==> src/rtl/cska_wide_add_sched.sv <==
// rtl/cska_wide_add_sched.sv - round-robin scheduler running wide adds chunk-serially on one shared adder slice
// Build option CSKA_SCHED_EARLY_TERM_EN: finish as soon as no carry and no nonzero upper chunks remain.
module cska_wide_add_sched #(
  parameter int CHUNK_W    = 16,
  parameter int NUM_CHUNKS = 4,
  parameter int NUM_REQ    = 2,
  localparam int W   = CHUNK_W * NUM_CHUNKS,
  localparam int IW  = (NUM_REQ > 1) ? $clog2(NUM_REQ) : 1,
  localparam int CIW = (NUM_CHUNKS > 1) ? $clog2(NUM_CHUNKS) : 1
) (
  input  logic                 clk,
  input  logic                 rst,
  input  logic [NUM_REQ-1:0]   req_valid,
  output logic [NUM_REQ-1:0]   req_ready,
  input  logic [NUM_REQ*W-1:0] req_a,
  input  logic [NUM_REQ*W-1:0] req_b,
  output logic [CHUNK_W-1:0]   add_a,
  output logic [CHUNK_W-1:0]   add_b,
  output logic                 add_cin,
  input  logic [CHUNK_W:0]     add_sum,
  output logic                 res_valid,
  input  logic                 res_ready,
  output logic [W:0]           res_sum,
  output logic [IW-1:0]        res_id,
  output logic                 busy
);

  typedef enum logic [1:0] {IDLE, ADD, DONE} state_t;

  state_t             state_q, state_d;
  logic [IW-1:0]      rr_ptr, id_q;
  logic [IW-1:0]      grant_idx, lo_idx, hi_idx;
  logic               lo_found, hi_found, grant_found;
  logic [CIW-1:0]     chunk_idx;
  logic               carry;
  logic [W-1:0]       op_a, op_b, sel_a, sel_b;
  logic [CHUNK_W-1:0] cur_a, cur_b;
  logic [W:0]         res_q;
  logic               chunk_last, early_done;

  // Lowest valid index at or above rr_ptr wins; otherwise wrap to the lowest valid index.
  always_comb begin
    lo_found = 1'b0;
    lo_idx   = '0;
    hi_found = 1'b0;
    hi_idx   = '0;
    for (int i = NUM_REQ - 1; i >= 0; i--) begin
      if (req_valid[i]) begin
        lo_found = 1'b1;
        lo_idx   = IW'(i);
      end
      if (req_valid[i] && (IW'(i) >= rr_ptr)) begin
        hi_found = 1'b1;
        hi_idx   = IW'(i);
      end
    end
    grant_found = lo_found;
    grant_idx   = hi_found ? hi_idx : lo_idx;
  end

  always_comb begin
    sel_a = '0;
    sel_b = '0;
    for (int i = 0; i < NUM_REQ; i++) begin
      if (grant_idx == IW'(i)) begin
        sel_a = req_a[i*W +: W];
        sel_b = req_b[i*W +: W];
      end
    end
  end

  always_comb begin
    cur_a = '0;
    cur_b = '0;
    for (int c = 0; c < NUM_CHUNKS; c++) begin
      if (chunk_idx == CIW'(c)) begin
        cur_a = op_a[c*CHUNK_W +: CHUNK_W];
        cur_b = op_b[c*CHUNK_W +: CHUNK_W];
      end
    end
  end

  assign chunk_last = (chunk_idx == CIW'(NUM_CHUNKS - 1));

`ifdef CSKA_SCHED_EARLY_TERM_EN
  // Looks past the chunk being added so a sum that ends here finishes in this same cycle.
  logic upper_zero;
  always_comb begin
    upper_zero = 1'b1;
    for (int c = 0; c < NUM_CHUNKS; c++) begin
      if ((CIW'(c) > chunk_idx) &&
          ((op_a[c*CHUNK_W +: CHUNK_W] != '0) || (op_b[c*CHUNK_W +: CHUNK_W] != '0)))
        upper_zero = 1'b0;
    end
  end
  assign early_done = ~add_sum[CHUNK_W] & upper_zero;
`else
  assign early_done = 1'b0;
`endif

  always_comb begin
    state_d = state_q;
    case (state_q)
      IDLE:    if (grant_found) state_d = ADD;
      ADD:     if (chunk_last || early_done) state_d = DONE;
      DONE:    if (res_ready) state_d = IDLE;
      default: state_d = IDLE;
    endcase
  end

  always_ff @(posedge clk or posedge rst) begin
    if (rst) begin
      state_q   <= IDLE;
      rr_ptr    <= '0;
      chunk_idx <= '0;
      carry     <= 1'b0;
      op_a      <= '0;
      op_b      <= '0;
      res_q     <= '0;
      id_q      <= '0;
    end else begin
      state_q <= state_d;
      case (state_q)
        IDLE: begin
          if (grant_found) begin
            op_a      <= sel_a;
            op_b      <= sel_b;
            id_q      <= grant_idx;
            rr_ptr    <= (grant_idx == IW'(NUM_REQ - 1)) ? '0 : grant_idx + IW'(1);
            carry     <= 1'b0;
            chunk_idx <= '0;
            // Cleared up front so an early finish leaves the unwritten upper chunks at zero.
            res_q     <= '0;
          end
        end
        ADD: begin
          for (int c = 0; c < NUM_CHUNKS; c++) begin
            if (chunk_idx == CIW'(c)) res_q[c*CHUNK_W +: CHUNK_W] <= add_sum[CHUNK_W-1:0];
          end
          carry     <= add_sum[CHUNK_W];
          chunk_idx <= chunk_idx + CIW'(1);
          if (chunk_last) res_q[W] <= add_sum[CHUNK_W];
        end
        default: ;
      endcase
    end
  end

  assign req_ready = (state_q == IDLE && grant_found && !rst) ? (NUM_REQ'(1) << grant_idx) : '0;
  assign add_a     = (state_q == ADD) ? cur_a : '0;
  assign add_b     = (state_q == ADD) ? cur_b : '0;
  assign add_cin   = (state_q == ADD) & carry;
  assign res_valid = (state_q == DONE);
  assign res_sum   = res_q;
  assign res_id    = id_q;
  assign busy      = (state_q != IDLE);

endmodule

==> config.mk <==
export PLATFORM = ihp-sg13g2
export DESIGN_NAME = cska_wide_add_sched
export DESIGN_NICKNAME = d
export VERILOG_FILES = /design/src/rtl/cska_wide_add_sched.sv
export SDC_FILE = /design/constraint.sdc
export NUM_CORES = 1
export LEC_CHECK = 0
export ABC_AREA = 0
export ABC_CLOCK_PERIOD_IN_PS = 5900
export BUFFER_PORTS_ARGS = -buffer_cell sg13g2_buf_4
export CAP_MARGIN = 30
export CORE_MARGIN = 17
export CORE_UTILIZATION = 48
export DETAILED_ROUTE_END_ITERATION = 7
export PLACE_DENSITY = 0.79
export SLEW_MARGIN = 10
export SYNTH_ARGS = -nofsm -noshare
export SYNTH_HDL_FRONTEND = slang
export SYNTH_SLANG_ARGS = --single-unit
==> constraint.sdc <==
create_clock -name clk -period 5.9 [get_ports clk]
set_input_delay 1.18 -clock clk [delete_from_list [all_inputs] [get_ports clk]]
set_output_delay 1.18 -clock clk [all_outputs]
set_load 0.05 [all_outputs]
==> results of run 1 <==
[cell type report]
| cell class | instances | area, sq um | share of cell area |
|---|---|---|---|
| Clock buffer | 49 | 1500 | 0.0550 |
| Sequential cell | 200 | 9800 | 0.358 |
| Inverter | 22 | 127 | 0.00465 |
| Clock inverter | 8 | 43.5 | 0.00159 |
| Timing Repair Buffer | 616 | 7230 | 0.264 |
| Multi-Input combinational cell | 742 | 8640 | 0.316 |
[layout by cell type, fill, tap and decap left out, types with 5 or more instances in the layout]
master    Yosys  final
a21oi_1      20     20
inv_1        21     28
buf_1        44    236
and3_1       49     49
a21o_1       49     49
dfrbpq_1    200    200
o21ai_1     132    132
mux2_1       17     17
nand4_1     256    256
and2_1       35     35
buf_4        10    380
nor2_1        5      5
buf_8        24     33
buf_16        2     16
mux4_1       32     32
nand3_1     128    128
[worst register-to-register path: cells and delay by family, from the launching register on]
kind	cells	stage delay, ns
AND/OR/NAND/NOR	2	0.19
buffers and inverters	8	1.53
AO/OA/AOI/OAI	1	0.11
flip-flops	1	0.27
[power by group through the flow]
stage                     Sequential (W)  Clock [W]  Combinational (W)
final                            0.00293    0.00122            0.00287
after floorplan                  0.00307          0            0.00190
after CTS                        0.00292    0.00123            0.00285
after global placement           0.00292          0            0.00277
after global routing             0.00297    0.00129            0.00306
after detailed placement         0.00294          0            0.00281
[final timing paths]
path,start,to,slack [ns],depth (start not counted)
max,chunk_idx[0]$_DFFE_PP0P_,add_a[15],2.47,6
min reg2reg,carry$_DFFE_PP0P_,carry$_DFFE_PP0P_,0.31,2
max in group asynchronous,rst,op_a[30]$_DFFE_PP0P_,3.41,8
min,carry$_DFFE_PP0P_,carry$_DFFE_PP0P_,0.31,2
min in group asynchronous,rst,rr_ptr$_DFFE_PP0P_,1.10,2
max reg2reg,state_q[0]$_DFFE_PP0P_,op_b[25]$_DFFE_PP0P_,3.68,11
[sequential cells by signal, indices dropped and copies added, names as in the netlist]
register / cells
carry: 1
res_id: 1
res_sum: 65
chunk_idx: 2
op_a: 64
state_q: 2
rr_ptr: 1
op_b: 64
[kinds of logic (layout without fill, tap and decap cells)]
logic type,Yosys count,after routing
flip-flops,200,200
buffers and inverters,177,695
AO/OA/AOI/OAI,204,204
multiplexers,49,49
AND/OR/NAND/NOR,489,489
[stage by stage]
| stage | util | instance area, sq um | std cells | setup WS [ns] |
|---|---|---|---|---|
| after floorplan | - | 20400 | 1119 | 1.50 |
| final | 0.664 | 27300 | 1637 | 2.47 |
| after detailed placement | 0.627 | 25800 | 1580 | 2.72 |
| after global routing | 0.664 | 27300 | 1637 | 2.35 |
| after CTS | 0.664 | 27300 | 1637 | 2.46 |
| after global placement | 0.627 | 25800 | 1580 | 2.77 |
[layer usage]
metal | global-route usage | share of wire
Metal2 | 0.313 | 0.47
Metal3 | 0.222 | 0.47
Metal4 | 0.0110 | 0.066
Metal5 | 0 | 0.0015
==> impl_metrics.toml, run 1 <==
[pwr]
power.leakage_nw = 1100
p_comb_frac = 0.409
power.total_w = 0.00702
p_per_area_nw_per_um2 = 257
p_switching_w = 0.00236
p_clk_frac = 0.174
ir_drop_mv = 6.20
cell_internal_pwr_w = 0.00467
switching_share = 0.335
power.share.sequential = 0.417

[timing]
skew_ns = 0.00827
slew-limit-headroom = 0.820
worstMarginPinSlew_ns = 0.452
finalSetupViolations = 0
fmax_mhz = 291
whs_ns = 0.310
finalHoldViolCount = 0
report.final.slew_viol_count = 0
period_share = 0.582
period_needed_ns = 3.43
rsz0062_at_grt = "false"
drv_fanout = 1
fin_setup_tns_ns = 0

[critical_path]
slowest_stage = "buf_1"
critPathTopFamily = "buffers and inverters"
cp_cell_sequence = "buf_1, buf_1, buf_1, mux4_1, and2_1, buf_4"
crit_arrival_ns = 2.25
critPathLaunchType = "flip-flop"
required_ns = 4.72
critPathMaxStageDelay_ns = 0.44
cp_max_fo = 8
end_kind = "output pin"
criticalPathCategory = "flip-flop to output pin"
path_buf_inv = 4
crit_top_cell = "buf_1"

[routing]
metal2Wirelength_um = 27900
dr.first_iter.drc_count = 994
drc = 0
metal4RoutedLength_um = 3930
drtAntennaViolNets = 0
avgViaCountPerCell = 6.99
vias = 11442
wl_metal3_um = 28000
dr.pass1.iters = 5
routed_wl_um = 59900
wl_per_cell_um = 36.6

[floorplan]
die_w_um = 240
initial_core_util = 0.495
die-height_um = 240
dieArea_sq_um = 57600
nWellTaps = 0
rows = 53
io-pin-count = 381
fp.coreArea_sq_um = 41200

[logic_synthesis]
syn_nets = 1397
synth_comb_area_leader = "simple AND/OR/NAND/NOR gates"
synth_compound_area_frac = 0.0999
synthXorXnorAreaFrac = 0
ys_seq_elements = 200
avgSynthCellArea_sq_um = 18.2
synth_top_area_frac = 0.481
syn_inst = 1119
synth.yosys.warnings = 1
synth_simple_gate_area_frac = 0.249
synth.most_common_cell = "nand4_1"
yosys.area.top_type = "dfrbpq_1"
synthFlopType = "dfrbpq_1"
muxShareOfSynthArea = 0.0750
synth_area_sq_um = 20400
synth.distinct_cells = 28
ys_seq_area_frac = 0.481
synthTopCellsByCount = "256 x nand4_1, 200 x dfrbpq_1, 132 x o21ai_1"
yosys-top-cells-area = "dfrbpq_1 48%, nand4_1 14%, mux4_1 6.0%"

[clocking]
postCtsSetupRepairBufs = 0
clockBufferDepth = 3
cts.clk_slew.worst_paths_ns = 0.03
clock-root-buffer = "buf_8"
numCtsBuffers = 49
cts.repair.resized = 0
htree_levels = 5
hold_buffers = 0
cts_tree = "done"
clk_latency_ns = 0.38
clkSinkCount = 200

[placed_design]
dp_hpwl_um = 49000
place.gp.congestion = 0.641
io_buffers = 380

[global_route]
first_global_vias = 11612
overflow = 0
antenna_found_initial = 0
grt_pass1_wl_um = 87800
grt_usage = 0.134
grt_max_degree = 17

[outcome]
status = "finished with violations"
violations = "fanout limit"

[cells_and_area]
fin_nets = 1909
areaGrowthSynthToFinish_pct = 34.3
layout-drive-gt1-share = 0.265
diodes = 0
fill_cells = 1920

[min_path]
hp-class = "flip-flop to flip-flop"

[run]
drv_cap = 0
Power figures use the tool's default switching activity.
==> run 2: changes to the inputs <==
- ABC_CLOCK_PERIOD_IN_PS: 5900 -> 2960
- clock period: 5.9 -> 2.96 ns (I/O delays scaled with it)
==> run 2 against run 1 <==
Effect of this change:
- total power rose by 99%
- sequential share of layout area barely moved
- the flow still finishes with violations (fanout limit)
- critical path depth fell by 1
- largest power group unchanged
- clock skew rose by 0.00061 ns
==> impl_metrics.toml, run 2 (synthesis results as in run 1) <==
[outcome]
status = "finished with violations"
violations = "fanout limit"

[critical_path]
crit_arrival_ns = 1.76
criticalPathCategory = "flip-flop to output pin"
critPathTopFamily = "buffers and inverters"
path_buf_inv = 3
end_kind = "output pin"
required_ns = 2.37
cp_max_fo = 8
crit_top_cell = "buf_1"
cp_cell_sequence = "buf_1, buf_1, mux4_1, and2_1, buf_4"
slowest_stage = "buf_1"
critPathMaxStageDelay_ns = 0.36
critPathLaunchType = "flip-flop"

[floorplan]
rows = 53
fp.coreArea_sq_um = 41200
die_w_um = 240
dieArea_sq_um = 57600
initial_core_util = 0.495
io-pin-count = 381
nWellTaps = 0
die-height_um = 240

[timing]
skew_ns = 0.00888
worstMarginPinSlew_ns = 0.419
period_share = 0.796
fmax_mhz = 425
period_needed_ns = 2.36
report.final.slew_viol_count = 0
slew-limit-headroom = 0.833
drv_fanout = 1
rsz0062_at_grt = "false"
finalHoldViolCount = 0
finalSetupViolations = 0
fin_setup_tns_ns = 0

[clocking]
cts.repair.resized = 0
cts.clk_slew.worst_paths_ns = 0.03
hold_buffers = 0
numCtsBuffers = 49
clock-root-buffer = "buf_8"
clkSinkCount = 200
clockBufferDepth = 3
postCtsSetupRepairBufs = 0
clk_latency_ns = 0.38
cts_tree = "done"
htree_levels = 5

[pwr]
ir_drop_mv = 7.59
p_per_area_nw_per_um2 = 511
power.leakage_nw = 1100

[global_route]
grt_usage = 0.134
antenna_found_initial = 0
grt_max_degree = 17
first_global_vias = 11586
overflow = 0
grt_pass1_wl_um = 88000

[cells_and_area]
layout_commonest_cell = "buf_4"
layout-drive-gt1-share = 0.267
fin_nets = 1912
finalNonFillerCells = 1640
largest_reg_flops = 65
final_util = 0.665
diodes = 0
areaGrowthSynthToFinish_pct = 34.4
fill_cells = 1913
layout_common_cells = "380 x buf_4, 256 x nand4_1, 235 x buf_1"

[routing]
wl_per_cell_um = 36.6
routed_wl_um = 60000
drtAntennaViolNets = 0
dr.pass1.iters = 5
vias = 11470
dr.first_iter.drc_count = 989
avgViaCountPerCell = 6.99
drc = 0

[placed_design]
place_inst = 1583
io_buffers = 380
place.gp.congestion = 0.647
dp_hpwl_um = 50200

[run]
drv_cap = 0

[min_path]
hp-class = "flip-flop to flip-flop"
-- run 2: area by class of cell --
class / count / area, sq um / area share
clock buffer: 49 / 1500 / 0.0550
sequential: 200 / 9800 / 0.358
inverter: 22 / 131 / 0.00477
clock inverter: 8 / 43.5 / 0.00159
multi-input combinational: 742 / 8640 / 0.316
timing repair buffer: 619 / 7260 / 0.265
-- run 2: worst paths after layout --
| path | slack (ns) | depth (start not counted) | startpoint | to |
|---|---|---|---|---|
| setup / recovery | 0.60 | 5 | chunk_idx[0]$_DFFE_PP0P_ | add_a[8] |
| hold / removal | 0.31 | 1 | res_sum[34]$_DFFE_PP0P_ | res_sum[34]$_DFFE_PP0P_ |
| setup reg to reg | 1.09 | 8 | state_q[0]$_DFFE_PP0P_ | op_a[33]$_DFFE_PP0P_ |
| hold reg to reg | 0.31 | 1 | res_sum[34]$_DFFE_PP0P_ | res_sum[34]$_DFFE_PP0P_ |
| max in group asynchronous | 1.48 | 7 | rst | res_sum[55]$_DFFE_PP0P_ |
| min in group asynchronous | 0.59 | 3 | rst | res_sum[46]$_DFFE_PP0P_ |
-- run 2: where the power goes --
group          internal (W)  switching, W
registers           0.00532      0.000525
logic               0.00237       0.00335
clock network       0.00161      0.000818
-- run 2: routing by layer --
layer | up-vias | GRT usage | share of wire | wire length [um]
Metal4 | 4 | 0.00810 | 0.059 | 3570
Metal3 | 496 | 0.216 | 0.46 | 27400
Metal2 | 5457 | 0.325 | 0.48 | 29000
Metal5 | - | 0 | 0.00090 | 54
Metal1 | 5513 | - | - | -
-- run 2: stage by stage --
step	cell area [sq um]	hold WS [ns]	setup slack, ns	power (W)
detailed placement	25800	0.301	0.758	0.0115
global route	27400	0.320	0.502	0.0146
CTS	27400	0.311	0.571	0.0140
finish	27400	0.310	0.605	0.0140
floorplan	20400	0.279	0.556	0.00988
global placement	25800	0.290	0.791	0.0114
==> run 3: changes to the inputs <==
- ABC_CLOCK_PERIOD_IN_PS: 2960 -> 2230
- CORE_UTILIZATION: 48 -> 53
- PLACE_DENSITY: 0.79 -> 0.82
- clock period: 2.96 -> 2.23 ns (I/O delays scaled with it)
==> run 3 against run 2 <==
Effect of this change:
- the flow still finishes with violations (fanout limit)
- design area grew 0.46%
- clock skew down 0.0035 ns
- worst setup slack worse by 0.37 ns
- flip-flop and latch count is the same
- critical path depth is the same
- register-to-register slack lost 0.68 ns
- combinational power up 34%
- global-route usage grew 1.1 points
- first-iteration DRC count is 6.9% higher
- clock-buffer cell count is the same
==> impl_metrics.toml, run 3 (synthesis results as in run 1) <==
[cells_and_area]
layout_commonest_cell = "buf_4"
diodes = 0
fin_nets = 1920
areaGrowthSynthToFinish_pct = 35.0
layout_common_cells = "381 x buf_4, 256 x nand4_1, 233 x buf_1"
finalNonFillerCells = 1648
layout-drive-gt1-share = 0.272
largest_reg_flops = 65
final_area_sq_um = 27500

[pwr]
ir_drop_mv = 8.90
p_per_area_nw_per_um2 = 680
power.leakage_nw = 889

[placed_design]
dp_hpwl_um = 48200
place_inst = 1591
place_area_sq_um = 25900
place.gp.congestion = 0.646
io_buffers = 380

[timing]
report.final.slew_viol_count = 0
rsz0062_at_grt = "false"
finalHoldViolCount = 0
fin_setup_tns_ns = 0
period_needed_ns = 1.99
skew_ns = 0.00542
fmax_mhz = 502
period_share = 0.894
worstMarginPinSlew_ns = 0.550
finalSetupViolations = 0
slew-limit-headroom = 0.781
whs_ns = 0.256
drv_fanout = 1

[clocking]
htree_levels = 5
postCtsSetupRepairBufs = 0
cts_tree = "done"
cts.repair.resized = 0
numCtsBuffers = 49
clkSinkCount = 200
hold_buffers = 0
clk_latency_ns = 0.37
clock-root-buffer = "buf_8"
cts.clk_slew.worst_paths_ns = 0.03
clockBufferDepth = 3

[outcome]
status = "finished with violations"
violations = "fanout limit"

[global_route]
grt_usage = 0.145
overflow = 0
antenna_found_initial = 0
grt_pass1_wl_um = 87700
first_global_vias = 11630
grt_max_degree = 17

[routing]
vias = 11583
wl_per_cell_um = 36.5
dr.pass1.iters = 5
drtAntennaViolNets = 0
routed_wl_um = 60100
drc = 0
dr.first_iter.drc_count = 1057
avgViaCountPerCell = 7.03

[critical_path]
critPathLaunchType = "flip-flop"
crit_arrival_ns = 1.55
cp_max_fo = 8
required_ns = 1.78
slowest_stage = "mux4_1"
end_kind = "output pin"
crit_top_cell = "buf_4"
cp_cell_sequence = "buf_4, buf_2, mux4_1, and2_1, buf_4"
ff2ff_setup_slack_ns = 0.41
critPathMaxStageDelay_ns = 0.29
criticalPathCategory = "flip-flop to output pin"

[floorplan]
nWellTaps = 0
die_w_um = 230
io-pin-count = 381
die-height_um = 230
fp.coreArea_sq_um = 37700
initial_core_util = 0.541
rows = 51
dieArea_sq_um = 52900

[min_path]
hp-class = "primary input to flip-flop"

[run]
drv_cap = 0
run 3: cell types whose count changed in the layout (fill, tap and decap cells not counted):
| cell | before | now |
|---|---|---|
| buf_8 | 33 | 36 |
| buf_1 | 235 | 233 |
| buf_2 | 4 | 10 |
| buf_4 | 380 | 381 |
run 3: final cells by class:
cell class,instances,area (sq um)
Sequential cell,200,9800
Clock buffer,49,1500
Timing Repair Buffer,627,7380
Multi-Input combinational cell,742,8640
Fill cell,1591,10200
Inverter,22,131
Clock inverter,8,43.5
run 3: final timing paths:
path	start	endpoint	cells after the start
max	chunk_idx[0]$_DFFE_PP0P_	add_b[4]	5
max in group asynchronous	rst	op_a[12]$_DFFE_PP0P_	6
max reg2reg	state_q[0]$_DFFE_PP0P_	op_b[45]$_DFFE_PP0P_	8
min reg2reg	res_sum[37]$_DFFE_PP0P_	res_sum[37]$_DFFE_PP0P_	1
min	add_sum[16]	carry$_DFFE_PP0P_	3
min in group asynchronous	rst	op_a[17]$_DFFE_PP0P_	3
run 3: critical path: cells and delay by family (launching register included):
family / cells / cell delay (ns)
buffers and inverters: 3 / 0.53
flip-flops: 1 / 0.25
AND/OR/NAND/NOR: 1 / 0.10
multiplexers: 1 / 0.29
run 3: where the power goes:
part | switching [W] | total [W] | internal (W)
clock network | 0.00113 | 0.00327 | 0.00214
logic | 0.00450 | 0.00768 | 0.00318
registers | 0.000693 | 0.00775 | 0.00706
total | 0.00632 | 0.0187 | 0.0124
run 3: stage by stage:
stage / total power [W] / util / setup slack (ns)
final: 0.0187 / 0.730 / 0.237
after global placement: 0.0151 / 0.689 / 0.507
after detailed placement: 0.0153 / 0.689 / 0.443
after floorplan: 0.0131 / - / 0.118
after global routing: 0.0194 / 0.730 / 0.0999
after CTS: 0.0186 / 0.730 / 0.198
run 3: metal layers:
layer,GRT usage,vias up,wire [um]
Metal4,0.0111,11,3790
Metal3,0.224,513,26400
Metal1,-,5524,-
Metal5,0.000862,-,142
Metal2,0.360,5535,29800
